This run uses the IHP SG13G2 PDK with a modified .lib file. The gates' delay, capacitance and power values were changed, so the results differ from those of the original IHP SG13G2. The other PDK files (.lef, .gds, wire RC) are unchanged.

## src/rtl/usb_pkt_tx_if.sv

```systemverilog
// Handshake bundle for usb_pkt_tx: request, payload FIFO pop port, UTMI byte port and status.
// slave is the transmitter side; master is the endpoint/PHY side that drives it.
interface usb_pkt_tx_if;
    logic        req_valid;
    logic        req_ready;
    logic [3:0]  req_pid;
    logic [15:0] req_len;
    logic [7:0]  pld_data;
    logic        pld_valid;
    logic        pld_ready;
    logic [7:0]  utmi_data;
    logic        utmi_valid;
    logic        utmi_ready;
    logic        busy;
    logic        done;
    logic        err_underrun;

    modport master (
        output req_valid, req_pid, req_len, pld_data, pld_valid, utmi_ready,
        input  req_ready, pld_ready, utmi_data, utmi_valid, busy, done, err_underrun
    );

    modport slave (
        input  req_valid, req_pid, req_len, pld_data, pld_valid, utmi_ready,
        output req_ready, pld_ready, utmi_data, utmi_valid, busy, done, err_underrun
    );
endinterface

```

## src/rtl/usb_pkt_tx.sv

```systemverilog
// USB packet transmitter: PID byte, optional payload with CRC16, byte-wise to a UTMI PHY.
// Optional macro USB_TX_IPG_EN adds an IPG_CYCLES-long GAP state after every packet.
module usb_pkt_tx #(
    parameter int MAX_PKT    = 64,
    parameter int IPG_CYCLES = 4
) (
    input logic         clk,
    input logic         rst,
    usb_pkt_tx_if.slave bus
);
`ifdef USB_TX_IPG_EN
    typedef enum logic [2:0] {S_IDLE, S_PID, S_DATA, S_CRC_LO, S_CRC_HI, S_GAP} state_t;
    localparam state_t      END_STATE = (IPG_CYCLES > 0) ? S_GAP : S_IDLE;
    localparam logic [15:0] GAP_LOAD  = 16'(IPG_CYCLES - 1);
`else
    typedef enum logic [2:0] {S_IDLE, S_PID, S_DATA, S_CRC_LO, S_CRC_HI} state_t;
    localparam state_t      END_STATE = S_IDLE;
`endif
    localparam logic [15:0] MAX_LEN = 16'(MAX_PKT);

    state_t      state_reg;
    logic [15:0] rem_reg;
    logic [15:0] crc_reg;
    logic        is_data_reg;
    logic [7:0]  utmi_data_reg;
    logic        utmi_valid_reg;
    logic        req_ready_reg;
    logic        busy_reg;
    logic        done_reg;
    logic        err_reg;
`ifdef USB_TX_IPG_EN
    logic [15:0] gap_reg;
`endif

    logic        xfer;
    logic        need_byte;
    logic        abort_evt;
    logic        done_evt;
    logic        finish;
    logic        req_is_data;
    logic [15:0] req_len_clamped;
    logic [15:0] crc_chain [0:8];

    // Byte-parallel CRC16 (reflected 0xA001): one stage per input bit, LSB first.
    assign crc_chain[0] = crc_reg ^ {8'h00, bus.pld_data};
    genvar gi;
    generate
        for (gi = 0; gi < 8; gi++) begin : g_crc
            assign crc_chain[gi+1] = crc_chain[gi][0] ? ({1'b0, crc_chain[gi][15:1]} ^ 16'hA001)
                                                      : {1'b0, crc_chain[gi][15:1]};
        end
    endgenerate

    assign req_is_data     = (bus.req_pid == 4'h3) || (bus.req_pid == 4'hB);
    assign req_len_clamped = (bus.req_len > MAX_LEN) ? MAX_LEN : bus.req_len;

    // The output register is always full in PID/DATA, so a new payload byte is
    // fetched exactly when the current byte leaves and more payload remains.
    assign xfer      = utmi_valid_reg && bus.utmi_ready;
    assign need_byte = xfer && (rem_reg != 16'd0) &&
                       ((state_reg == S_PID && is_data_reg) ||
                        (state_reg == S_DATA && rem_reg != 16'd1));
    assign abort_evt = need_byte && !bus.pld_valid;
    assign done_evt  = xfer && ((state_reg == S_PID && !is_data_reg) || state_reg == S_CRC_HI);
    assign finish    = abort_evt || done_evt;

    assign bus.pld_ready    = need_byte;
    assign bus.utmi_data    = utmi_data_reg;
    assign bus.utmi_valid   = utmi_valid_reg;
    assign bus.req_ready    = req_ready_reg;
    assign bus.busy         = busy_reg;
    assign bus.done         = done_reg;
    assign bus.err_underrun = err_reg;

    always_ff @(posedge clk or posedge rst) begin
        if (rst) begin
            state_reg      <= S_IDLE;
            rem_reg        <= '0;
            crc_reg        <= '0;
            is_data_reg    <= 1'b0;
            utmi_data_reg  <= 8'h00;
            utmi_valid_reg <= 1'b0;
            req_ready_reg  <= 1'b1;
            busy_reg       <= 1'b0;
            done_reg       <= 1'b0;
            err_reg        <= 1'b0;
`ifdef USB_TX_IPG_EN
            gap_reg        <= '0;
`endif
        end else begin
            done_reg <= done_evt;
            err_reg  <= abort_evt;
            case (state_reg)
                S_IDLE: begin
                    if (bus.req_valid) begin
                        state_reg      <= S_PID;
                        req_ready_reg  <= 1'b0;
                        busy_reg       <= 1'b1;
                        utmi_valid_reg <= 1'b1;
                        utmi_data_reg  <= {~bus.req_pid, bus.req_pid};
                        is_data_reg    <= req_is_data;
                        rem_reg        <= req_is_data ? req_len_clamped : 16'd0;
                        crc_reg        <= 16'hFFFF;
                    end
                end
                S_PID: begin
                    if (xfer && is_data_reg) begin
                        if (rem_reg == 16'd0) begin
                            utmi_data_reg <= ~crc_reg[7:0];
                            state_reg     <= S_CRC_LO;
                        end else begin
                            state_reg <= S_DATA;
                        end
                    end
                end
                S_DATA: begin
                    if (xfer) begin
                        rem_reg <= rem_reg - 16'd1;
                        if (rem_reg == 16'd1) begin
                            utmi_data_reg <= ~crc_reg[7:0];
                            state_reg     <= S_CRC_LO;
                        end
                    end
                end
                S_CRC_LO: begin
                    if (xfer) begin
                        utmi_data_reg <= ~crc_reg[15:8];
                        state_reg     <= S_CRC_HI;
                    end
                end
                S_CRC_HI: begin
                end
`ifdef USB_TX_IPG_EN
                S_GAP: begin
                    if (gap_reg == 16'd0) begin
                        state_reg     <= S_IDLE;
                        req_ready_reg <= 1'b1;
                        busy_reg      <= 1'b0;
                    end else begin
                        gap_reg <= gap_reg - 16'd1;
                    end
                end
`endif
                default: state_reg <= S_IDLE;
            endcase

            if (need_byte && bus.pld_valid) begin
                utmi_data_reg <= bus.pld_data;
                crc_reg       <= crc_chain[8];
            end

            // Normal completion and underrun abort leave the packet the same way.
            if (finish) begin
                utmi_valid_reg <= 1'b0;
                state_reg      <= END_STATE;
                req_ready_reg  <= (END_STATE == S_IDLE);
                busy_reg       <= (END_STATE != S_IDLE);
`ifdef USB_TX_IPG_EN
                gap_reg        <= GAP_LOAD;
`endif
            end
        end
    end
endmodule

```

## src/flat_wrapper.sv

```systemverilog
// flat-port wrapper written by rule: the top's interface ports become plain ports
module usb_pkt_tx_flat 
#(
    parameter int MAX_PKT    = 64,
    parameter int IPG_CYCLES = 4
)
  (clk, rst, bus_req_valid, bus_req_pid, bus_req_len, bus_pld_data, bus_pld_valid, bus_utmi_ready, bus_req_ready, bus_pld_ready, bus_utmi_data, bus_utmi_valid, bus_busy, bus_done, bus_err_underrun);
  usb_pkt_tx_if bus_i ();
  input logic clk;
  input logic rst;
  input wire logic [$bits(bus_i.req_valid)-1:0] bus_req_valid;
  input wire logic [$bits(bus_i.req_pid)-1:0] bus_req_pid;
  input wire logic [$bits(bus_i.req_len)-1:0] bus_req_len;
  input wire logic [$bits(bus_i.pld_data)-1:0] bus_pld_data;
  input wire logic [$bits(bus_i.pld_valid)-1:0] bus_pld_valid;
  input wire logic [$bits(bus_i.utmi_ready)-1:0] bus_utmi_ready;
  output wire logic [$bits(bus_i.req_ready)-1:0] bus_req_ready;
  output wire logic [$bits(bus_i.pld_ready)-1:0] bus_pld_ready;
  output wire logic [$bits(bus_i.utmi_data)-1:0] bus_utmi_data;
  output wire logic [$bits(bus_i.utmi_valid)-1:0] bus_utmi_valid;
  output wire logic [$bits(bus_i.busy)-1:0] bus_busy;
  output wire logic [$bits(bus_i.done)-1:0] bus_done;
  output wire logic [$bits(bus_i.err_underrun)-1:0] bus_err_underrun;
  assign bus_i.req_valid = bus_req_valid;
  assign bus_i.req_pid = bus_req_pid;
  assign bus_i.req_len = bus_req_len;
  assign bus_i.pld_data = bus_pld_data;
  assign bus_i.pld_valid = bus_pld_valid;
  assign bus_i.utmi_ready = bus_utmi_ready;
  assign bus_req_ready = bus_i.req_ready;
  assign bus_pld_ready = bus_i.pld_ready;
  assign bus_utmi_data = bus_i.utmi_data;
  assign bus_utmi_valid = bus_i.utmi_valid;
  assign bus_busy = bus_i.busy;
  assign bus_done = bus_i.done;
  assign bus_err_underrun = bus_i.err_underrun;
  usb_pkt_tx #(.MAX_PKT(MAX_PKT), .IPG_CYCLES(IPG_CYCLES)) u_core (.clk(clk), .rst(rst), .bus(bus_i));
endmodule
```

## config.mk

```make
export PLATFORM = ihp-sg13g2
export DESIGN_NAME = usb_pkt_tx_flat
export DESIGN_NICKNAME = d
export VERILOG_FILES = /design/src/rtl/usb_pkt_tx_if.sv /design/src/rtl/usb_pkt_tx.sv /design/src/flat_wrapper.sv
export SDC_FILE = /design/constraint.sdc
export NUM_CORES = 1
export LEC_CHECK = 0
export ABC_AREA = 1
export ABC_CLOCK_PERIOD_IN_PS = 1240
export BUFFER_PORTS_ARGS = -buffer_cell sg13g2_buf_2
export CAP_MARGIN = 10
export CORE_ASPECT_RATIO = 0.6
export CORE_MARGIN = 25
export CORE_UTILIZATION = 50
export CTS_BUF_LIST = sg13g2_buf_16
export DETAILED_ROUTE_END_ITERATION = 8
export HOLD_SLACK_MARGIN = 0.12
export LIB_FILES = /design/modified/sg13g2_stdcell_typ_1p20V_25C.lib
export PLACE_DENSITY = 0.75
export SLEW_MARGIN = 20
export SYNTH_ARGS = -nofsm -noshare
export SYNTH_HDL_FRONTEND = slang
export SYNTH_SLANG_ARGS = --single-unit
```

## constraint.sdc

```tcl
create_clock -name clk -period 1.24 [get_ports clk]
set_input_delay 0.124 -clock clk [delete_from_list [all_inputs] [get_ports clk]]
set_output_delay 0.124 -clock clk [all_outputs]
set_load 0.01 [all_outputs]
```

## ihp-sg13g2_excerpts/config.mk

```make
# From ihp-sg13g2/config.mk (excerpt)
# A value set with ?= is a default, which the design's own settings replace.
export DONT_USE_CELLS += \
sg13g2_lgcp_1 \
sg13g2_sighold \
sg13g2_slgcp_1 \
sg13g2_dfrbp_2
export IO_PLACER_V ?= Metal2
export IO_PLACER_H ?= Metal3
export CORE_MARGIN ?= 17.5
export PLACE_DENSITY ?= 0.65
export MIN_ROUTING_LAYER    ?= Metal2
export MAX_ROUTING_LAYER    ?= Metal5
```

## ihp-sg13g2_excerpts/tech.lef

```lef
# From ihp-sg13g2/lef/sg13g2_tech.lef (excerpt)
LAYER Metal1
  TYPE ROUTING ;
  DIRECTION HORIZONTAL ;
  PITCH 0.42 ;
  WIDTH 0.16 ;
END Metal1
LAYER Metal2
  TYPE ROUTING ;
  DIRECTION VERTICAL ;
  PITCH 0.48 ;
  WIDTH 0.20 ;
END Metal2
LAYER Metal3
  TYPE ROUTING ;
  DIRECTION HORIZONTAL ;
  PITCH 0.42 ;
  WIDTH 0.20 ;
END Metal3
LAYER Metal4
  TYPE ROUTING ;
  DIRECTION VERTICAL ;
  PITCH 0.48 ;
  WIDTH 0.20 ;
END Metal4
LAYER Metal5
  TYPE ROUTING ;
  DIRECTION HORIZONTAL ;
  PITCH 0.42 ;
  WIDTH 0.20 ;
END Metal5
# From ihp-sg13g2/lef/sg13g2_stdcell.lef (excerpt)
SITE CoreSite
  CLASS CORE ;
  SIZE 0.48 BY 3.78 ;
END CoreSite
```

## ihp-sg13g2_excerpts/setRC.tcl

```tcl
# From ihp-sg13g2/setRC.tcl (excerpt)
# kohm/um and pF/um, for estimates until the routed wires are extracted.
set_layer_rc -layer Metal2 -resistance 2.53519E-03 -capacitance 1.69121E-04
set_layer_rc -layer Metal3 -resistance 1.54329E-03 -capacitance 1.82832E-04
set_layer_rc -layer Metal4 -resistance 6.31424E-04 -capacitance 1.66454E-04
set_layer_rc -layer Metal5 -resistance 6.84051E-04 -capacitance 8.57431E-05
set_wire_rc -signal -resistance 2.07259E-03 -capacitance 1.73072E-04
set_wire_rc -clock -resistance 2.48603E-03 -capacitance 1.44812E-04
```

## ihp-sg13g2_excerpts/modified/cells.lib

```liberty
/* modified .lib: these are not the original PDK's values */
/* Excerpt of the modified library that the flow read. Cells: for some kinds of gate, the type with
   the most instances after synthesis (run 1). Some cells of the worst setup path after synthesis
   (run 1) are included. Delay tables are given for some arcs of that path, cut to the rows and
   columns near its slews and loads. Further tables are examples, with their first few index points
   only. Everything else is left out. */
/* /design/modified/sg13g2_stdcell_typ_1p20V_25C.lib (modified) */
library (sg13g2_stdcell_typ_1p20V_25C) {
  delay_model : table_lookup;
  capacitive_load_unit (1,pf);
  leakage_power_unit : "1pW";
  time_unit : "1ns";
  voltage_unit : "1V";
  input_threshold_pct_fall : 50;
  input_threshold_pct_rise : 50;
  nom_voltage : 1.2;
  output_threshold_pct_fall : 50;
  output_threshold_pct_rise : 50;
  slew_lower_threshold_pct_fall : 20;
  slew_lower_threshold_pct_rise : 20;
  slew_upper_threshold_pct_fall : 80;
  slew_upper_threshold_pct_rise : 80;
  power_lut_template (POWER_7x7ds1) {
    variable_1 : input_transition_time;
    variable_2 : total_output_net_capacitance;
  }
  lu_table_template (TIMING_DELAY_7x7ds1) {
    variable_1 : input_net_transition;
    variable_2 : total_output_net_capacitance;
  }
  power_lut_template (passive_POWER_7x1ds1) {
    variable_1 : input_transition_time;
  }
  cell (sg13g2_a21oi_1) {
    area : 9.072;
    cell_leakage_power : 90.4368;
    pin (Y) {
      direction : "output";
      function : "!((A1*A2)+B1)";
      max_capacitance : 0.3;
      internal_power () {
        related_pin : "B1";
        rise_power (POWER_7x7ds1) {
          index_1 ("0.0186, 0.0966, 0.174");
          index_2 ("0.001, 0.0234");
          values ( \
            "0.00262369, 0.00314717", \
            "0.00255414, 0.00285601", \
            "0.00273431, 0.00276645" \
          );
        }
      }
    }
    pin (A1) {
      direction : "input";
      capacitance : 0.00247141;
      rise_capacitance : 0.00244845;
      fall_capacitance : 0.00249437;
    }
    pin (A2) {
      direction : "input";
      capacitance : 0.00250058;
      rise_capacitance : 0.00253857;
      fall_capacitance : 0.00246259;
    }
    pin (B1) {
      direction : "input";
      capacitance : 0.0023602;
      rise_capacitance : 0.00241802;
      fall_capacitance : 0.00230239;
    }
  }
  cell (sg13g2_a21oi_2) {
    area : 14.5152;
    pin (Y) {
      direction : "output";
      function : "!((A1*A2)+B1)";
      max_capacitance : 0.6;
      timing () {
        related_pin : "A2";
        timing_sense : negative_unate;
        timing_type : combinational;
        cell_rise (TIMING_DELAY_7x7ds1) {
          index_1 ("0.0186, 0.0966");
          index_2 ("0.001, 0.0468");
          values ( \
            "0.0387565, 0.141149", \
            "0.0596969, 0.166331" \
          );
        }
      }
    }
    pin (A1) {
      direction : "input";
      capacitance : 0.00476669;
      rise_capacitance : 0.00472165;
      fall_capacitance : 0.00481173;
    }
    pin (A2) {
      direction : "input";
      capacitance : 0.00498583;
      rise_capacitance : 0.00506052;
      fall_capacitance : 0.00491114;
    }
    pin (B1) {
      direction : "input";
      capacitance : 0.00462489;
      rise_capacitance : 0.00474095;
      fall_capacitance : 0.00450882;
    }
  }
  cell (sg13g2_and2_1) {
    area : 9.072;
    cell_leakage_power : 116.969;
    pin (X) {
      direction : "output";
      function : "(A*B)";
      max_capacitance : 0.3;
      timing () {
        related_pin : "A";
        timing_sense : positive_unate;
        timing_type : combinational;
        cell_fall (TIMING_DELAY_7x7ds1) {
          index_1 ("0.0966, 0.174");
          index_2 ("0.001, 0.0234, 0.039");
          values ( \
            "0.0854406, 0.139887, 0.173198", \
            "0.10531, 0.161279, 0.194787" \
          );
        }
      }
    }
    pin (A) {
      direction : "input";
      capacitance : 0.00200862;
      rise_capacitance : 0.00201005;
      fall_capacitance : 0.00200718;
    }
    pin (B) {
      direction : "input";
      capacitance : 0.00200353;
      rise_capacitance : 0.00204571;
      fall_capacitance : 0.00196136;
    }
  }
  cell (sg13g2_buf_1) {
    area : 7.2576;
    cell_leakage_power : 75.0156;
    pin (X) {
      direction : "output";
      function : "A";
      max_capacitance : 0.3;
    }
    pin (A) {
      direction : "input";
      capacitance : 0.00165227;
      rise_capacitance : 0.00167369;
      fall_capacitance : 0.00163086;
    }
  }
  cell (sg13g2_buf_8) {
    area : 23.5872;
    pin (X) {
      direction : "output";
      function : "A";
      max_capacitance : 2.4;
      timing () {
        related_pin : "A";
        timing_sense : positive_unate;
        timing_type : combinational;
        cell_fall (TIMING_DELAY_7x7ds1) {
          index_1 ("0.0186, 0.0966");
          index_2 ("0.001, 0.1872, 0.312");
          values ( \
            "0.0498022, 0.101581, 0.129799", \
            "0.0791564, 0.131891, 0.160156" \
          );
        }
      }
    }
    pin (A) {
      direction : "input";
      capacitance : 0.00625302;
      rise_capacitance : 0.00635746;
      fall_capacitance : 0.00614859;
    }
  }
  cell (sg13g2_dfrbpq_1) {
    area : 48.9888;
    cell_leakage_power : 301.204;
    pin (Q) {
      direction : "output";
      function : "IQ";
      max_capacitance : 0.3;
      timing () {
        related_pin : "CLK";
        timing_sense : non_unate;
        timing_type : rising_edge;
        cell_fall (TIMING_DELAY_7x7ds1) {
          index_1 ("0.0186, 0.0966");
          index_2 ("0.001, 0.0234");
          values ( \
            "0.138857, 0.188206", \
            "0.172705, 0.222168" \
          );
        }
      }
    }
    pin (CLK) {
      direction : "input";
      capacitance : 0.00196647;
      rise_capacitance : 0.00210824;
      fall_capacitance : 0.00180108;
      internal_power () {
        rise_power (passive_POWER_7x1ds1) {
          index_1 ("0.0186, 0.0966, 0.174");
          values ( \
            "0.0171225, 0.0165238, 0.0165647" \
          );
        }
      }
    }
    pin (D) {
      direction : "input";
      capacitance : 0.00100793;
      rise_capacitance : 0.00100077;
      fall_capacitance : 0.0010151;
    }
    pin (RESET_B) {
      direction : "input";
      capacitance : 0.00361153;
      rise_capacitance : 0.00361858;
      fall_capacitance : 0.00360565;
    }
    ff (IQ,IQN) {
      clear : "RESET_B'";
      clocked_on : "CLK";
      next_state : "D";
    }
  }
  cell (sg13g2_inv_1) {
    area : 5.4432;
    cell_leakage_power : 56.7029;
    pin (Y) {
      direction : "output";
      function : "!(A)";
      max_capacitance : 0.3;
    }
    pin (A) {
      direction : "input";
      capacitance : 0.0028101;
      rise_capacitance : 0.00286082;
      fall_capacitance : 0.0027594;
    }
  }
  cell (sg13g2_inv_2) {
    area : 7.2576;
    pin (Y) {
      direction : "output";
      function : "!(A)";
      max_capacitance : 0.6;
      timing () {
        related_pin : "A";
        timing_sense : negative_unate;
        timing_type : combinational;
        cell_fall (TIMING_DELAY_7x7ds1) {
          index_1 ("0.0186, 0.0966");
          index_2 ("0.001, 0.0468, 0.078");
          values ( \
            "0.018687, 0.0774003, 0.114648", \
            "0.0369555, 0.126629, 0.167443" \
          );
        }
      }
    }
    pin (A) {
      direction : "input";
      capacitance : 0.00556138;
      rise_capacitance : 0.00566087;
      fall_capacitance : 0.00546188;
    }
  }
  cell (sg13g2_nand2_1) {
    area : 7.2576;
    cell_leakage_power : 47.1224;
    pin (Y) {
      direction : "output";
      function : "!(A*B)";
      max_capacitance : 0.3;
      internal_power () {
        related_pin : "B";
        rise_power (POWER_7x7ds1) {
          index_1 ("0.0186, 0.0966, 0.174");
          index_2 ("0.001, 0.0234, 0.039");
          values ( \
            "0.00174552, 0.00187754, 0.00185545", \
            "0.00160901, 0.00175573, 0.00176038", \
            "0.00171311, 0.00170054, 0.00173375" \
          );
        }
      }
    }
    pin (A) {
      direction : "input";
      capacitance : 0.00271277;
      rise_capacitance : 0.00275198;
      fall_capacitance : 0.00267357;
    }
    pin (B) {
      direction : "input";
      capacitance : 0.00279943;
      rise_capacitance : 0.00291027;
      fall_capacitance : 0.00268859;
    }
  }
  cell (sg13g2_nand2_2) {
    area : 10.8864;
    pin (Y) {
      direction : "output";
      function : "!(A*B)";
      max_capacitance : 0.6;
      timing () {
        related_pin : "A";
        timing_sense : negative_unate;
        timing_type : combinational;
        cell_rise (TIMING_DELAY_7x7ds1) {
          index_1 ("0.0186, 0.0966");
          index_2 ("0.001, 0.0468, 0.078");
          values ( \
            "0.023716, 0.100564, 0.150877", \
            "0.0452074, 0.150048, 0.202107" \
          );
        }
      }
    }
    pin (A) {
      direction : "input";
      capacitance : 0.00525612;
      rise_capacitance : 0.00534317;
      fall_capacitance : 0.00516909;
    }
    pin (B) {
      direction : "input";
      capacitance : 0.00537034;
      rise_capacitance : 0.00559517;
      fall_capacitance : 0.00514551;
    }
  }
  cell (sg13g2_nor2_1) {
    area : 7.2576;
    cell_leakage_power : 52.2418;
    pin (Y) {
      direction : "output";
      function : "!(A+B)";
      max_capacitance : 0.3;
    }
    pin (A) {
      direction : "input";
      capacitance : 0.00316231;
      rise_capacitance : 0.00313267;
      fall_capacitance : 0.00319195;
    }
    pin (B) {
      direction : "input";
      capacitance : 0.00303582;
      rise_capacitance : 0.00311248;
      fall_capacitance : 0.00295915;
    }
  }
  cell (sg13g2_nor2b_2) {
    area : 12.7008;
    pin (Y) {
      direction : "output";
      function : "!(A+!B_N)";
      max_capacitance : 0.6;
      timing () {
        related_pin : "A";
        timing_sense : negative_unate;
        timing_type : combinational;
        cell_rise (TIMING_DELAY_7x7ds1) {
          index_1 ("0.0186, 0.0966");
          index_2 ("0.001, 0.0468");
          values ( \
            "0.0411673, 0.22367", \
            "0.0687491, 0.271006" \
          );
        }
      }
    }
    pin (A) {
      direction : "input";
      capacitance : 0.00589852;
      rise_capacitance : 0.0060611;
      fall_capacitance : 0.00573594;
    }
    pin (B_N) {
      direction : "input";
      capacitance : 0.00278769;
      rise_capacitance : 0.00283402;
      fall_capacitance : 0.00274136;
    }
  }
  cell (sg13g2_o21ai_1) {
    area : 9.072;
    cell_leakage_power : 124.107;
    pin (Y) {
      direction : "output";
      function : "!((A1+A2)*B1)";
      max_capacitance : 0.3;
      timing () {
        related_pin : "A1";
        timing_sense : negative_unate;
        timing_type : combinational;
        cell_rise (TIMING_DELAY_7x7ds1) {
          index_1 ("0.0186, 0.0966");
          index_2 ("0.001, 0.0234, 0.039");
          values ( \
            "0.0882308, 0.295188, 0.436899", \
            "0.12586, 0.337962, 0.480047" \
          );
        }
      }
    }
    pin (A1) {
      direction : "input";
      capacitance : 0.0034727;
      rise_capacitance : 0.00356811;
      fall_capacitance : 0.00337729;
    }
    pin (A2) {
      direction : "input";
      capacitance : 0.00344082;
      rise_capacitance : 0.00363337;
      fall_capacitance : 0.00324827;
    }
    pin (B1) {
      direction : "input";
      capacitance : 0.00330592;
      rise_capacitance : 0.00339861;
      fall_capacitance : 0.00321323;
    }
  }
  cell (sg13g2_or2_1) {
    area : 9.072;
    cell_leakage_power : 75.8307;
    pin (X) {
      direction : "output";
      function : "(A+B)";
      max_capacitance : 0.3;
      timing () {
        related_pin : "A";
        timing_sense : positive_unate;
        timing_type : combinational;
        cell_rise (TIMING_DELAY_7x7ds1) {
          index_1 ("0.0186, 0.0966");
          index_2 ("0.001, 0.0234, 0.039");
          values ( \
            "0.0732767, 0.159043, 0.215506", \
            "0.12159, 0.208036, 0.264568" \
          );
        }
      }
    }
    pin (A) {
      direction : "input";
      capacitance : 0.00175281;
      rise_capacitance : 0.0017461;
      fall_capacitance : 0.00175951;
    }
    pin (B) {
      direction : "input";
      capacitance : 0.00163096;
      rise_capacitance : 0.00166776;
      fall_capacitance : 0.00159414;
    }
  }
  cell (sg13g2_xnor2_1) {
    area : 14.5152;
    cell_leakage_power : 185.029;
    pin (Y) {
      direction : "output";
      function : "!(A^B)";
      max_capacitance : 0.3;
      timing () {
        related_pin : "A";
        timing_sense : non_unate;
        timing_type : combinational;
        cell_rise (TIMING_DELAY_7x7ds1) {
          index_1 ("0.0186, 0.0966, 0.174");
          index_2 ("0.001, 0.0234, 0.039");
          values ( \
            "0.0712589, 0.244204, 0.362015", \
            "0.107339, 0.286344, 0.404631", \
            "0.129752, 0.322741, 0.44205" \
          );
        }
      }
    }
    pin (A) {
      direction : "input";
      capacitance : 0.00517205;
      rise_capacitance : 0.00520258;
      fall_capacitance : 0.00514151;
    }
    pin (B) {
      direction : "input";
      capacitance : 0.00468125;
      rise_capacitance : 0.00470084;
      fall_capacitance : 0.00466165;
    }
  }
}
```

(results with the modified .lib)
=== Word level (Yosys, flattened, before mapping) ===
Index checks and enable logic that the tools add are counted.

* Output and inout port bits: 14
* Logic and storage cells: 114
* Bits of input ports: 33
* Flip-flop bits (word level): 48

* Equality and inequality tests: 22
* Bitwise logic cells: 12
* Reduce and logical (&&, ||, !) cells: 31
* Muxes and demuxes: 38
* $add $sub $neg: 1
* Order comparisons: 1

{| class="wikitable"
|+ Operator list
! operator !! count
|-
| $mux 16 || 15
|-
| $mux 8 || 7
|-
| $pmux 16 s2 || 1
|-
| $pmux 8 s4 || 1
|-
| $not 2->3 || 8
|-
| $mux 3 || 6
|-
| $eq 16x1->1 const B || 1
|-
| $gt 16x7->1 const B || 1
|-
| $logic_not 16->1 || 1
|-
| $ne 16x1->1 const B || 1
|-
| $not 8->8 || 2
|-
| $reduce_bool 16->1 || 1
|-
| $sub 16x1->16 const B || 1
|-
| $xor 16x8->16 || 1
|-
| $ne 3x2->1 const B || 5
|-
| $pmux 3 s5 || 1
|-
| $logic_and 1x1->1 || 10
|-
| $reduce_bool 2->1 || 5
|-
| $ne 3x1->1 const B || 3
|-
| $ne 3x3->1 const B || 3
|-
| $mux 1 || 7
|-
| $reduce_and 7->1 || 1
|-
| $eq 3x2->1 const B || 2
|-
| $reduce_and 2->1 || 3
|-
| other kinds (13) || 18
|}

=== Longest topological paths before layout ===
Gate-level depths: netlist (run 1).

* Depth in word-level cells: 18
* Depth in mapped cells: 15

=== Worst setup path before layout (run 1) ===
No wires, ideal clock.

* Kind: reg2reg
* Start point: register u_core.rem_reg[0]
* End point: register u_core.utmi_data_reg[0], in the netlist u_core.bus.utmi_data[0]
* Library setup time: 0.106 ns
* Buffers on the path: 1
* Cell stages (with the launch flop): 12
* Data arrival time: 1.252 ns
* Slack: -0.119 ns
* Path through: dfrbpq_1 -> nor2_2 -> nand2_2 -> nor2b_2 -> nand4_1 -> nand2_2 -> inv_2 -> nand2_2 -> nand2b_2 -> and2_1 -> buf_8 -> a21oi_2

* Word-level cells in the longest chain between the ends: 7

{| class="wikitable"
|+ Ends and longest elaborated chain
! item !! RTL line !! text
|-
| start, declared || usb_pkt_tx.sv:22 || <nowiki>logic [15:0] rem_reg;</nowiki>
|-
| start signal, assigned || usb_pkt_tx.sv:102 || <nowiki>rem_reg <= req_is_data ? req_len_clamped : 16'd0;</nowiki>
|-
| start signal, assigned || usb_pkt_tx.sv:118 || <nowiki>rem_reg <= rem_reg - 16'd1;</nowiki>
|-
| $ne 16x1->1 || usb_pkt_tx.sv:62 || <nowiki>(state_reg == S_DATA && rem_reg != 16'd1));</nowiki>
|-
| $logic_and 1x1->1 || usb_pkt_tx.sv:62 ||
|-
| $logic_or 1x1->1 || usb_pkt_tx.sv:61 || <nowiki>((state_reg == S_PID && is_data_reg) ||</nowiki>
|-
| $logic_and 1x1->1 (*) || usb_pkt_tx.sv:60 || <nowiki>assign need_byte = xfer && (rem_reg != 16'd0) &&</nowiki>
|-
| named net bus_pld_ready || flat_wrapper.sv:18 || <nowiki>output wire logic [$bits(bus_i.pld_ready)-1:0] bus_pld_ready;</nowiki>
|-
| $logic_and 1x1->1 (*) || usb_pkt_tx.sv:147 || <nowiki>if (need_byte && bus.pld_valid) begin</nowiki>
|-
| $ne 3x2->1 (no source line), or another cell as far along || n/a ||
|-
| $reduce_and 7->1 (no source line) || n/a ||
|-
| end signal, assigned || usb_pkt_tx.sv:100 || <nowiki>utmi_data_reg <= {~bus.req_pid, bus.req_pid};</nowiki>
|-
| end signal, assigned || usb_pkt_tx.sv:109 || <nowiki>utmi_data_reg <= ~crc_reg[7:0];</nowiki>
|-
| end signal, assigned || usb_pkt_tx.sv:148 || <nowiki>utmi_data_reg <= bus.pld_data;</nowiki>
|-
| end, declared || usb_pkt_tx.sv:25 || <nowiki>logic [7:0] utmi_data_reg;</nowiki>
|}

Mark *: on every way through the listed nets, which the timed path passes. The rest lies on a longest branch.
A chain may end at the register's enable or synchronous reset.

=== Worst setup path after layout (run 1) ===
* Start point: register u_core.rem_reg[2]
* End point: register u_core.rem_reg[10]

* Word-level cells in the longest chain between the ends: 3

{| class="wikitable"
|+ Ends and longest elaborated chain
! item !! RTL line !! text
|-
| $sub 16x1->16 || usb_pkt_tx.sv:118 ||
|-
| $mux 16 || usb_pkt_tx.sv:117 || <nowiki>if (xfer) begin</nowiki>
|-
| $pmux 16 s2 || usb_pkt_tx.sv:93 || <nowiki>case (state_reg)</nowiki>
|}

No other way between the ends. The select of a mux whose other input is x is not followed.

=== Cells and area after synthesis (run 1), for the excerpt's cell types ===
{| class="wikitable"
|+ Cells by type
! library cell !! count !! total area (um^2)
|-
| inv_1 || 74 || 402.8
|-
| nand2_1 || 70 || 508.0
|-
| a21oi_1 || 55 || 499.0
|-
| dfrbpq_1 || 48 || 2351.5
|-
| nor2_1 || 40 || 290.3
|-
| o21ai_1 || 13 || 117.9
|-
| xnor2_1 || 12 || 174.2
|-
| a21oi_2 || 8 || 116.1
|-
| and2_1 || 6 || 54.4
|-
| buf_1 || 5 || 36.3
|-
| nand2_2 || 3 || 32.7
|-
| inv_2 || 3 || 21.8
|-
| buf_8 || 1 || 23.6
|-
| nor2b_2 || 1 || 12.7
|-
| or2_1 || 1 || 9.1
|-
| types not in the excerpt (14) || 75 || 802.7
|-
| all cells || 415 || 5453.0
|}

=== Slew, load and delay along the worst setup path after synthesis (run 1) ===
No wires, ideal clock.

* Kind: reg2reg
* Launch clock arrival: 0.0000 ns

{| class="wikitable"
|+ Arc by arc
! library cell !! timing arc !! transitions !! input slew (ns) !! load capacitance (pF) !! arc delay (ns) !! output arrival (ns)
|-
| dfrbpq_1 || CLK to Q || rise to fall || 0.0000 || 0.0169 || 0.1658 || 0.1658
|-
| nor2_2 || A to Y || fall to rise || 0.0540 || 0.0128 || 0.1165 || 0.2823
|-
| nand2_2 || A to Y || rise to fall || 0.0974 || 0.0110 || 0.0872 || 0.3695
|-
| nor2b_2 || A to Y || fall to rise || 0.0669 || 0.0105 || 0.0986 || 0.4681
|-
| nand4_1 || A to Y || rise to fall || 0.0921 || 0.0149 || 0.2283 || 0.6964
|-
| nand2_2 || B to Y || fall to rise || 0.2317 || 0.0057 || 0.0924 || 0.7887
|-
| inv_2 || A to Y || rise to fall || 0.0700 || 0.0177 || 0.0595 || 0.8482
|-
| nand2_2 || A to Y || fall to rise || 0.0446 || 0.0297 || 0.0849 || 0.9331
|-
| nand2b_2 || B to Y || rise to fall || 0.0847 || 0.0220 || 0.1156 || 1.0487
|-
| and2_1 || A to X || fall to fall || 0.0992 || 0.0062 || 0.0986 || 1.1474
|-
| buf_8 || A to X || fall to fall || 0.0304 || 0.0391 || 0.0649 || 1.2122
|-
| a21oi_2 || A2 to Y || fall to rise || 0.0240 || 0.0010 || 0.0402 || 1.2525
|}

* Data arrival time: 1.2525 ns
* Required time: 1.1339 ns
* Slack: -0.1186 ns

(results with the modified .lib)
==> run metrics, run 1 <==
result of the run complete, but fails checks; violations in the final reports negative setup slack; Max Slew Vio Count 0; slew of the pin with the lowest slew margin between 300 and 400 ps; largest driver fanout on the critical path 4; net total in the final layout ~600; total number of H-tree levels 3; io pins between 40 and 50; average cell area after synthesis ~13 µm²; tightest slew margin relative to the limit 0.877; filler-free cell count of the finished design about 580; floorplan core area about 0.011 mm²; Final HPWL DP about 10 mm; Buffers on Ports between 40 and 50; Tapcells 0; post-route fraction of the period consumed by the critical path 1.07; Layout Cell Area excl Fill roughly 0.0074 mm²; Detail Route Metal3 WL 6.58 mm; shortest clock period the worst path allows after layout 1330 ps; clock buffers created by TritonCTS 9; power density of the placed cells between 1000 and 1500 mW/mm²; top metal layer carrying routed signals Metal5; Data arrival, critical path 1330 ps; final-layout worst hold slack about 200 ps; Post-DRT Antenna Nets 0; Synth Net Count 448; source-to-sink clock delay at the later pin of the worst-skew pair between 100 and 150 ps; kind of path behind the tightest hold check primary input to flip-flop; maximum buffer depth of the clock tree 2; number of warnings issued by yosys 1; final WL 13.9 mm; first-pass GRT wire length 19.4 mm; via count of the first global-routing pass ~3200; placed inst area approximately 0.0064 mm²; final global-route overflow total 0; utilization after layout 0.698; total area of sequential cells between 0.002 and 0.0025 mm²; clock slew at the register clock pins of the worst setup and hold paths roughly 20 ps; routability-driven placement congestion ratio 0.518; share of post-route cells with drive strength above 1 0.292; sequential cell area fraction in the yosys report 0.431; clock root buffer sg13g2_buf_16; number of antenna violations at the first check in global routing 0; distinct cell type count after synthesis 29; capturing element type of the critical path flip-flop; Total Routing Usage GR 0.0700; vias per std cell a little under 6; length of the first detailed-routing pass in iterations 4; Die Footprint roughly 0.024 mm²; final-report setup violation count 32; final worst-path setup slack -85.9 ps; Metal4 WL a little over 700 µm; skew final 2.23 ps; sum of negative setup slack -1310 ps; number of sinks handled by clock tree synthesis 48; max-fanout violation count 0; DRT iter0 DRCs just over 200; Placed Instances ~530; Highest Clock Rate about 0.75 GHz; TritonCTS clock tree built; number of standard-cell rows in the floorplan 21; Critical Path Source Type flip-flop; DR WL/cell about 24 µm; Layout fillers just under 500; Chip Height between 100 and 150 µm; Antenna Diode Count 0; count of endpoints failing hold in the final timing report 0; routed length on Metal2 between 6 and 7 mm; maximum number of pins on one net before global-route repair 9; synthesis-to-finish area growth 36.0%; register bit count reported by yosys 48; setup repair after global routing missed its margin yes; die span in x between 150 and 200 µm; footprint of the multi-input gates approximately 0.0028 mm²; combined area of all synthesized cells between 0.005 and 0.006 mm²; vias approximately 3400; number of max-capacitance violations reported 0; sum of internal, switching and leakage power about 10 mW; leakage power total 204 nW; initial standard-cell utilization of the core 0.513; DR DRC count 0; # hold bufs at CTS 0; critical path start-end classification flip-flop to flip-flop; Worst EP required ~1300 ps; Max VDD drop around 0.016 V; Post-Syn Instances approximately 420; Place WS -148 ps
## cells in the mapped netlist (all sizes together)
| cell type | number | share of area |
|---|---|---|
| o21ai | 13 | 0.022 |
| nor4 | 3 | 0.0060 |
| xnor2 | 12 | 0.032 |
| buf | 10 | 0.018 |
| nand2 | 73 | 0.099 |
| a21oi | 63 | 0.11 |
| or2 | 1 | 0.0017 |
| dfrbpq | 48 | 0.43 |
| and2 | 6 | 0.010 |
| a22oi | 28 | 0.056 |
| a221oi | 2 | 0.0053 |
| nand2b | 6 | 0.011 |
| nand3 | 9 | 0.015 |
| nand4 | 3 | 0.0060 |
| inv | 77 | 0.078 |
| and3 | 1 | 0.0023 |
| nor2b | 2 | 0.0040 |
| nor3 | 5 | 0.0083 |
| xor2 | 4 | 0.011 |
| nor2 | 47 | 0.067 |
| a21o | 2 | 0.0047 |
## cells by family after synthesis
family,Yosys count,share of synthesized area
AO/OA/AOI/OAI,108,0.200
buffers and inverters,87,0.0955
flip-flops,48,0.431
XOR/XNOR,16,0.0426
AND/OR/NAND/NOR,156,0.231
## what timing repair did
| item | in CTS | in global routing |
|---|---|---|
| gates resized for setup | 18 | 74 |
| setup endpoints to repair | 34 | 44 |
| setup buffers | 11 | 17 |
| hold endpoints to repair | 0 | 0 |
| pin swaps | 6 | 20 |
## layer usage
layer | vias up | global-route usage
Metal1 | 1698 | -
Metal2 | 1507 | 0.153
Metal3 | 145 | 0.129
Metal4 | 6 | 0
Metal5 | - | 0
## path summary, 6_finish.rpt
| path | startpoint | to | slack [ps] | cells after the start |
|---|---|---|---|---|
| worst max register to register | u_core.rem_reg[2]$_DFFE_PP0P_ | u_core.rem_reg[10]$_DFFE_PP0P_ | -90 | 10 |
| max in group asynchronous | rst | u_core.rem_reg[11]$_DFFE_PP0P_ | 620 | 4 |
| worst max-delay path | u_core.rem_reg[2]$_DFFE_PP0P_ | u_core.rem_reg[10]$_DFFE_PP0P_ | -90 | 10 |
| min in group asynchronous | rst | u_core.crc_reg[0]$_DFFE_PP0P_ | 360 | 2 |
| worst min register to register | u_core.bus.utmi_data[4]$_DFFE_PP0P_ | u_core.bus.utmi_data[4]$_DFFE_PP0P_ | 240 | 2 |
| worst min-delay path | bus_req_len[2] | u_core.rem_reg[2]$_DFFE_PP0P_ | 190 | 3 |
## placed cells by master, fill, tap and decap left out, types with 11 or more instances in the layout
cell type / Yosys / routed
sg13g2_buf_1: 5 / 81
sg13g2_nand2_2: 3 / 25
sg13g2_a21oi_2: 8 / 26
sg13g2_nor2_1: 40 / 31
sg13g2_o21ai_1: 13 / 13
sg13g2_nand2_1: 70 / 48
sg13g2_inv_2: 3 / 11
sg13g2_inv_1: 74 / 72
sg13g2_buf_2: 4 / 64
sg13g2_dfrbpq_1: 48 / 45
sg13g2_xnor2_1: 12 / 12
sg13g2_nor2_2: 7 / 16
sg13g2_a21oi_1: 55 / 37
sg13g2_a22oi_1: 28 / 28
## critical path, stage by stage, from the launching register on
cell and delay, ps:
sg13g2_dfrbpq_2 170, sg13g2_nor2_2 100, sg13g2_nand2_2 100, sg13g2_nor2b_2 90
sg13g2_nand2b_1 120, sg13g2_nor2_2 120, sg13g2_nand2_2 110, sg13g2_nor2_2 140
sg13g2_nor2_1 80, sg13g2_nor3_1 150, sg13g2_a21oi_1 40
## layout make-up
type	count	area share
multi-input cells	280	0.377
repair buffers	154	0.185
flip-flops and latches	48	0.318
clock inverters	7	0.00514
clock buffers	9	0.0551
inverters	77	0.0599
## power breakdown
group / internal (mW) / switching (mW)
clock: 1.06 / 0.396
combinational: 1.99 / 2.33
sequential: 4.50 / 0.205
total: 7.56 / 2.93
Power figures use the tool's default switching activity.
==> run 2: changes to the inputs <==
- CORE_UTILIZATION: 50 -> 52
- PLACE_DENSITY: 0.75 -> 0.78
(results with the modified .lib)
==> run metrics, run 2 (synthesis results as in run 1) <==
final worst-path setup slack -99.2 ps; DRT iter0 DRCs approximately 200; final-report setup violation count 33; synthesis-to-finish area growth 35.8%; maximum single-stage delay on the critical path ~180 ps; Crit path buffers/inverters 4; Tapcells 0; Buffers on Ports 46; Die Footprint roughly 0.024 mm²; Data arrival, critical path ~1400 ps; via count of the first global-routing pass ~3400; Most Used Layer, Global Route Metal2; result of the run complete, but fails checks; tightest slew margin relative to the limit 0.863; final WL 13.7 mm; vias per std cell 5.91; setup repair after global routing missed its margin yes; leading cell types in the layout, fill and taps excluded sg13g2_buf_1 (87), sg13g2_inv_1 (76), sg13g2_buf_2 (64), sg13g2_nand2_1 (57); Chip Height roughly 130 µm; floorplan core area slightly below 0.01 mm²; shortest clock period the worst path allows after layout about 1300 ps; most common library cell in the layout ignoring fill and taps sg13g2_buf_1; final global-route overflow total 0; first-pass GRT wire length around 21 mm; capturing element type of the critical path flip-flop; sequential fraction of design power 0.440; Highest Clock Rate 0.747 GHz; power share of the combinational group 0.424; post-route fraction of the period consumed by the critical path 1.08; total number of H-tree levels 3; Worst EP required 1250 ps; maximum number of pins on one net before global-route repair 9; die span in x 182 µm; TritonCTS clock tree built; Max Slew Vio Count 0; maximum buffer depth of the clock tree 2; Max VDD drop ~0.016 V; number of standard-cell rows in the floorplan 20; Final HPWL DP 10.3 mm; number of cells on the worst hold path 3; number of antenna violations at the first check in global routing 0; kind of path behind the tightest hold check primary input to flip-flop; Total Routing Usage GR 0.0788; net total in the final layout 610; length of the first detailed-routing pass in iterations 4; Post-DRT Antenna Nets 0; largest driver fanout on the critical path 4; cell at the slowest stage of the critical path sg13g2_dfrbpq_1; slew of the pin with the lowest slew margin approximately 340 ps; Global Route Metal3 Usage 0.137; count of endpoints failing hold in the final timing report 0; switching part of the total 0.276; number of max-capacitance violations reported 0; net switching power between 2 and 3 mW; DR WL/cell roughly 23 µm; sum of internal, switching and leakage power roughly 11 mW; io pins 47; initial standard-cell utilization of the core 0.549; leakage power total ~170 nW; final-layout worst hold slack 190 ps; clock slew at the register clock pins of the worst setup and hold paths about 20 ps; clock buffers created by TritonCTS 9; number of gates on the worst path with buffers counted 14; critical path start-end classification flip-flop to flip-flop; worst reg-to-reg path cell count 14; share of post-route cells with drive strength above 1 0.253; number of sinks handled by clock tree synthesis 48; power density of the placed cells approximately 1400 mW/mm²; skew final 2.88 ps; Metal4 capacity usage during global routing 0.00337; source-to-sink clock delay at the later pin of the worst-skew pair ~120 ps; vias ~3400; Critical Path Source Type flip-flop; top cell family by delay on the critical path simple AND/OR/NAND/NOR gates; utilization after layout 0.745; # hold bufs at CTS 0; violations in the final reports negative setup slack; DR DRC count 0; cells traversed along the worst timing path nor2_1 -> nand2_1 -> nor2_1 -> a21oi_1 -> inv_1 -> a21oi_2 -> nand2_2 -> inv_2 -> nand2_2 -> buf_2 -> nand2b_2 -> and2_1 -> buf_2 -> a21oi_2; Antenna Diode Count 0; clock root buffer sg13g2_buf_16; sum of negative setup slack -2510 ps; internal power between 7 and 8 mW; max-fanout violation count 0; Clk pwr share 0.136; grt Metal2 use 0.181; routability-driven placement congestion ratio around 0.52
-- run 2: final timing paths --
kind	slack, ps	startpoint	end
worst max-delay path	-100	u_core.rem_reg[15]$_DFFE_PP0P_	u_core.bus.utmi_data[1]$_DFFE_PP0P_
max in group asynchronous	610	rst	u_core.crc_reg[5]$_DFFE_PP0P_
worst max register to register	-100	u_core.rem_reg[15]$_DFFE_PP0P_	u_core.bus.utmi_data[1]$_DFFE_PP0P_
worst min register to register	230	u_core.bus.utmi_data[0]$_DFFE_PP0P_	u_core.bus.utmi_data[0]$_DFFE_PP0P_
min in group asynchronous	250	rst	u_core.crc_reg[0]$_DFFE_PP0P_
worst min-delay path	190	bus_req_len[1]	u_core.rem_reg[1]$_DFFE_PP0P_
-- run 2: repair_timing --
| action | 4_1_cts | 5_1_grt |
|---|---|---|
| gates resized for setup | 17 | 52 |
| setup buffers | 22 | 13 |
| hold endpoints to repair | 0 | 0 |
| cloned | 0 | 0 |
| pin swaps | 11 | 24 |
| endpoints found under the setup margin | 23 | 46 |
-- run 2: layer usage --
| layer | wire, µm | share of wire | vias to the layer above |
|---|---|---|---|
| Metal3 | 6620 | 0.48 | 184 |
| Metal2 | 6100 | 0.45 | 1531 |
| Metal4 | 900 | 0.066 | 4 |
| Metal1 | - | - | 1718 |
| Metal5 | 37 | 0.0027 | - |
-- run 2: power groups by stage --
stage | Clock (mW) | Sequential (mW) | Combinational, mW
final | 1.46 | 4.71 | 4.53
after global routing | 1.54 | 4.75 | 5.02
after CTS | 1.48 | 4.69 | 3.88
after detailed placement | 0 | 4.70 | 3.40
after global placement | 0 | 4.68 | 3.26
after floorplan | 0 | 4.71 | 2.23
-- run 2: worst reg2reg max path: stages, from the launching register on --
cell and delay (ps):
sg13g2_dfrbpq_1 180, sg13g2_nor2_1 140, sg13g2_nand2_1 110, sg13g2_nor2_1 130
sg13g2_a21oi_1 80, sg13g2_inv_1 60, sg13g2_a21oi_2 50, sg13g2_nand2_2 50
sg13g2_inv_2 40, sg13g2_nand2_2 80, sg13g2_buf_2 80, sg13g2_nand2b_2 40
sg13g2_and2_1 80, sg13g2_buf_2 70, sg13g2_a21oi_2 40
-- run 2: final cells by class --
cell class / instances / area (µm²)
Inverter: 77 / 445
Multi-Input combinational cell: 280 / 2720
Clock inverter: 7 / 38.1
Clock buffer: 9 / 408
Fill cell: 425 / 2540
Timing Repair Buffer: 161 / 1440
Sequential cell: 48 / 2360
-- run 2: stage by stage --
stage | area [µm²] | setup slack, ps | cells
2_1_floorplan | 5520 | -99.9 | 415
5_1_grt | 7400 | -202 | 582
3_5_place_dp | 6440 | -75.0 | 540
3_3_place_gp | 6440 | -34.6 | 540
6_report | 7400 | -99.2 | 582
4_1_cts | 7110 | 0.689 | 578
==> run 3: changes to the inputs <==
==> constraint.sdc (replaced) <==
create_clock -name clk -period 1.24 [get_ports clk]
set_input_delay 0.062 -clock clk [delete_from_list [all_inputs] [get_ports clk]]
set_output_delay 0.062 -clock clk [all_outputs]
set_load 0.01 [all_outputs]
(results with the modified .lib)
==> run metrics, run 3 (synthesis results as in run 1) <==
first-pass GRT wire length just over 20 mm; Detail Route Metal3 WL approximately 6.6 mm; largest driver fanout on the critical path 3; result of the run complete, but fails checks; length of the first detailed-routing pass in iterations 4; shortest clock period the worst path allows after layout about 1300 ps; Chip Height 129 µm; Max VDD drop approximately 0.012 V; Hold Crit Endpoint u_core.rem_reg[2]$_DFFE_PP0P_; Tapcells 0; die span in x approximately 180 µm; total number of H-tree levels 3; DR DRC count 0; leakage power total about 170 nW; placed inst area about 0.0064 mm²; share of post-route cells with drive strength above 1 0.297; Data arrival, critical path ~1300 ps; Critical Path Source Type flip-flop; leading cell types in the layout, fill and taps excluded sg13g2_buf_1 (81), sg13g2_inv_1 (75), sg13g2_buf_2 (68), sg13g2_nand2_1 (48), sg13g2_a21oi_1 (43); Antenna Diode Count 0; net switching power slightly below 3 mW; floorplan core area 0.00994 mm²; footprint of the multi-input gates approximately 0.0028 mm²; tightest slew margin relative to the limit 0.880; most common library cell in the layout ignoring fill and taps sg13g2_buf_1; DR WL/cell approximately 24 µm; violations in the final reports negative setup slack; min-delay src bus_req_len[2]; internal power between 7 and 8 mW; final WL 13.6 mm; final-report setup violation count 1; vias per std cell between 5 and 6; number of cells on the worst hold path 3; setup repair after global routing missed its margin yes; DRT iter0 DRCs ~230; Final HPWL DP between 10 and 15 mm; Max Slew Vio Count 0; # hold bufs at CTS 0; worst r2r dst u_core.rem_reg[11]$_DFFE_PP0P_; number of sinks handled by clock tree synthesis 48; source-to-sink clock delay at the later pin of the worst-skew pair 120 ps; total area of sequential cells 0.00237 mm²; Worst EP required 1250 ps; Highest Clock Rate approximately 0.77 GHz; Total Routing Usage GR 0.0752; Metal4 WL between 500 and 600 µm; net total in the final layout between 600 and 700; clock slew at the register clock pins of the worst setup and hold paths ~20 ps; switching part of the total 0.279; slew of the pin with the lowest slew margin 301 ps; clock buffers created by TritonCTS 9; worst reg-to-reg path cell count 13; critical path start-end classification flip-flop to flip-flop; Critical Path Start u_core.rem_reg[3]$_DFFE_PP0P_; via count of the first global-routing pass approximately 3300; utilization after layout 0.739; clock root buffer sg13g2_buf_16; Clk pwr share 0.141; kind of path behind the tightest hold check primary input to flip-flop; count of endpoints failing hold in the final timing report 0; TritonCTS clock tree built; r2r setup slk -60 ps; maximum buffer depth of the clock tree 2; routability-driven placement congestion ratio about 0.52; synthesis-to-finish area growth 34.8%; vias around 3300; Buffers on Ports 46; power density of the placed cells ~1400 mW/mm²; final worst-path setup slack -62.6 ps; sum of negative setup slack -62.6 ps; sequential fraction of design power 0.458; final global-route overflow total 0; number of standard-cell rows in the floorplan 20; number of antenna violations at the first check in global routing 0; capturing element type of the critical path flip-flop; Die Footprint 0.0236 mm²; top metal layer carrying routed signals Metal5; initial standard-cell utilization of the core 0.549; number of max-capacitance violations reported 0; Layout Cell Area excl Fill between 0.007 and 0.008 mm²; skew final roughly 5.0 ps; power share of the combinational group 0.401; Post-DRT Antenna Nets 0; max-fanout violation count 0; io pins 47; maximum number of pins on one net before global-route repair 9; post-route fraction of the period consumed by the critical path 1.05; routed length on Metal2 6.40 mm; startpoint of the most critical register-to-register path u_core.rem_reg[3]$_DFFE_PP0P_; Layout fillers approximately 450
## run 3: power by group through the flow
| stage | Clock [mW] | Sequential (mW) | Combinational, mW |
|---|---|---|---|
| 6_report | 1.47 | 4.75 | 4.15 |
| 3_3_place_gp | 0 | 4.68 | 3.26 |
| 4_1_cts | 1.48 | 4.70 | 3.53 |
| 5_1_grt | 1.54 | 4.79 | 4.56 |
| 2_1_floorplan | 0 | 4.71 | 2.23 |
| 3_5_place_dp | 0 | 4.70 | 3.40 |
## run 3: routing by layer
| metal | vias up | global-route usage |
|---|---|---|
| Metal3 | 90 | 0.134 |
| Metal1 | 1702 | - |
| Metal5 | - | 0 |
| Metal2 | 1517 | 0.171 |
| Metal4 | 3 | 0.000397 |
## run 3: worst max path at each step
stage,endpoint,slack [ps]
finish,u_core.rem_reg[11]$_DFFE_PP0P_,-60
global route,u_core.rem_reg[11]$_DFFE_PP0P_,-150
detailed placement,u_core.bus.utmi_data[6]$_DFFE_PP0P_,-70
CTS,u_core.bus.utmi_data[5]$_DFFE_PP0P_,4
floorplan,u_core.bus.utmi_data[0]$_DFFE_PP0P_,-100
global placement,u_core.bus.utmi_data[6]$_DFFE_PP0P_,-30
## run 3: repair_timing
item                       in CTS  in global routing
setup endpoints to repair      37                 43
gates resized for setup        16                 73
pin swaps                       2                 20
setup buffers                   4                 21
## run 3: final cells by class
type | instances | area share
inverters | 77 | 0.0597
clock inverters | 7 | 0.00518
clock buffers | 9 | 0.0555
flip-flops and latches | 48 | 0.323
multi-input cells | 280 | 0.378
repair buffers | 154 | 0.179
## run 3: worst max-delay path, cell delays in order, from the launching register on
cell,delay [ps]
sg13g2_dfrbpq_2,160
sg13g2_nor2_2,90
sg13g2_nand2_2,80
sg13g2_nor2b_2,100
sg13g2_nand2b_1,110
sg13g2_nor2_2,120
sg13g2_nand2_2,70
sg13g2_buf_2,70
sg13g2_nor2_2,90
sg13g2_nand2_1,80
sg13g2_a21oi_1,60
sg13g2_inv_1,50
sg13g2_a22oi_1,60
sg13g2_inv_1,50
## run 3: through the flow
stage	power, mW	hold WS (ps)	cells	setup slack [ps]
3_5_place_dp	8.10	231	538	-68.7
2_1_floorplan	6.93	178	415	-99.9
5_1_grt	10.9	125	575	-152
3_3_place_gp	7.94	231	538	-31.1
6_report	10.4	131	575	-62.6
4_1_cts	9.71	120	558	4.03
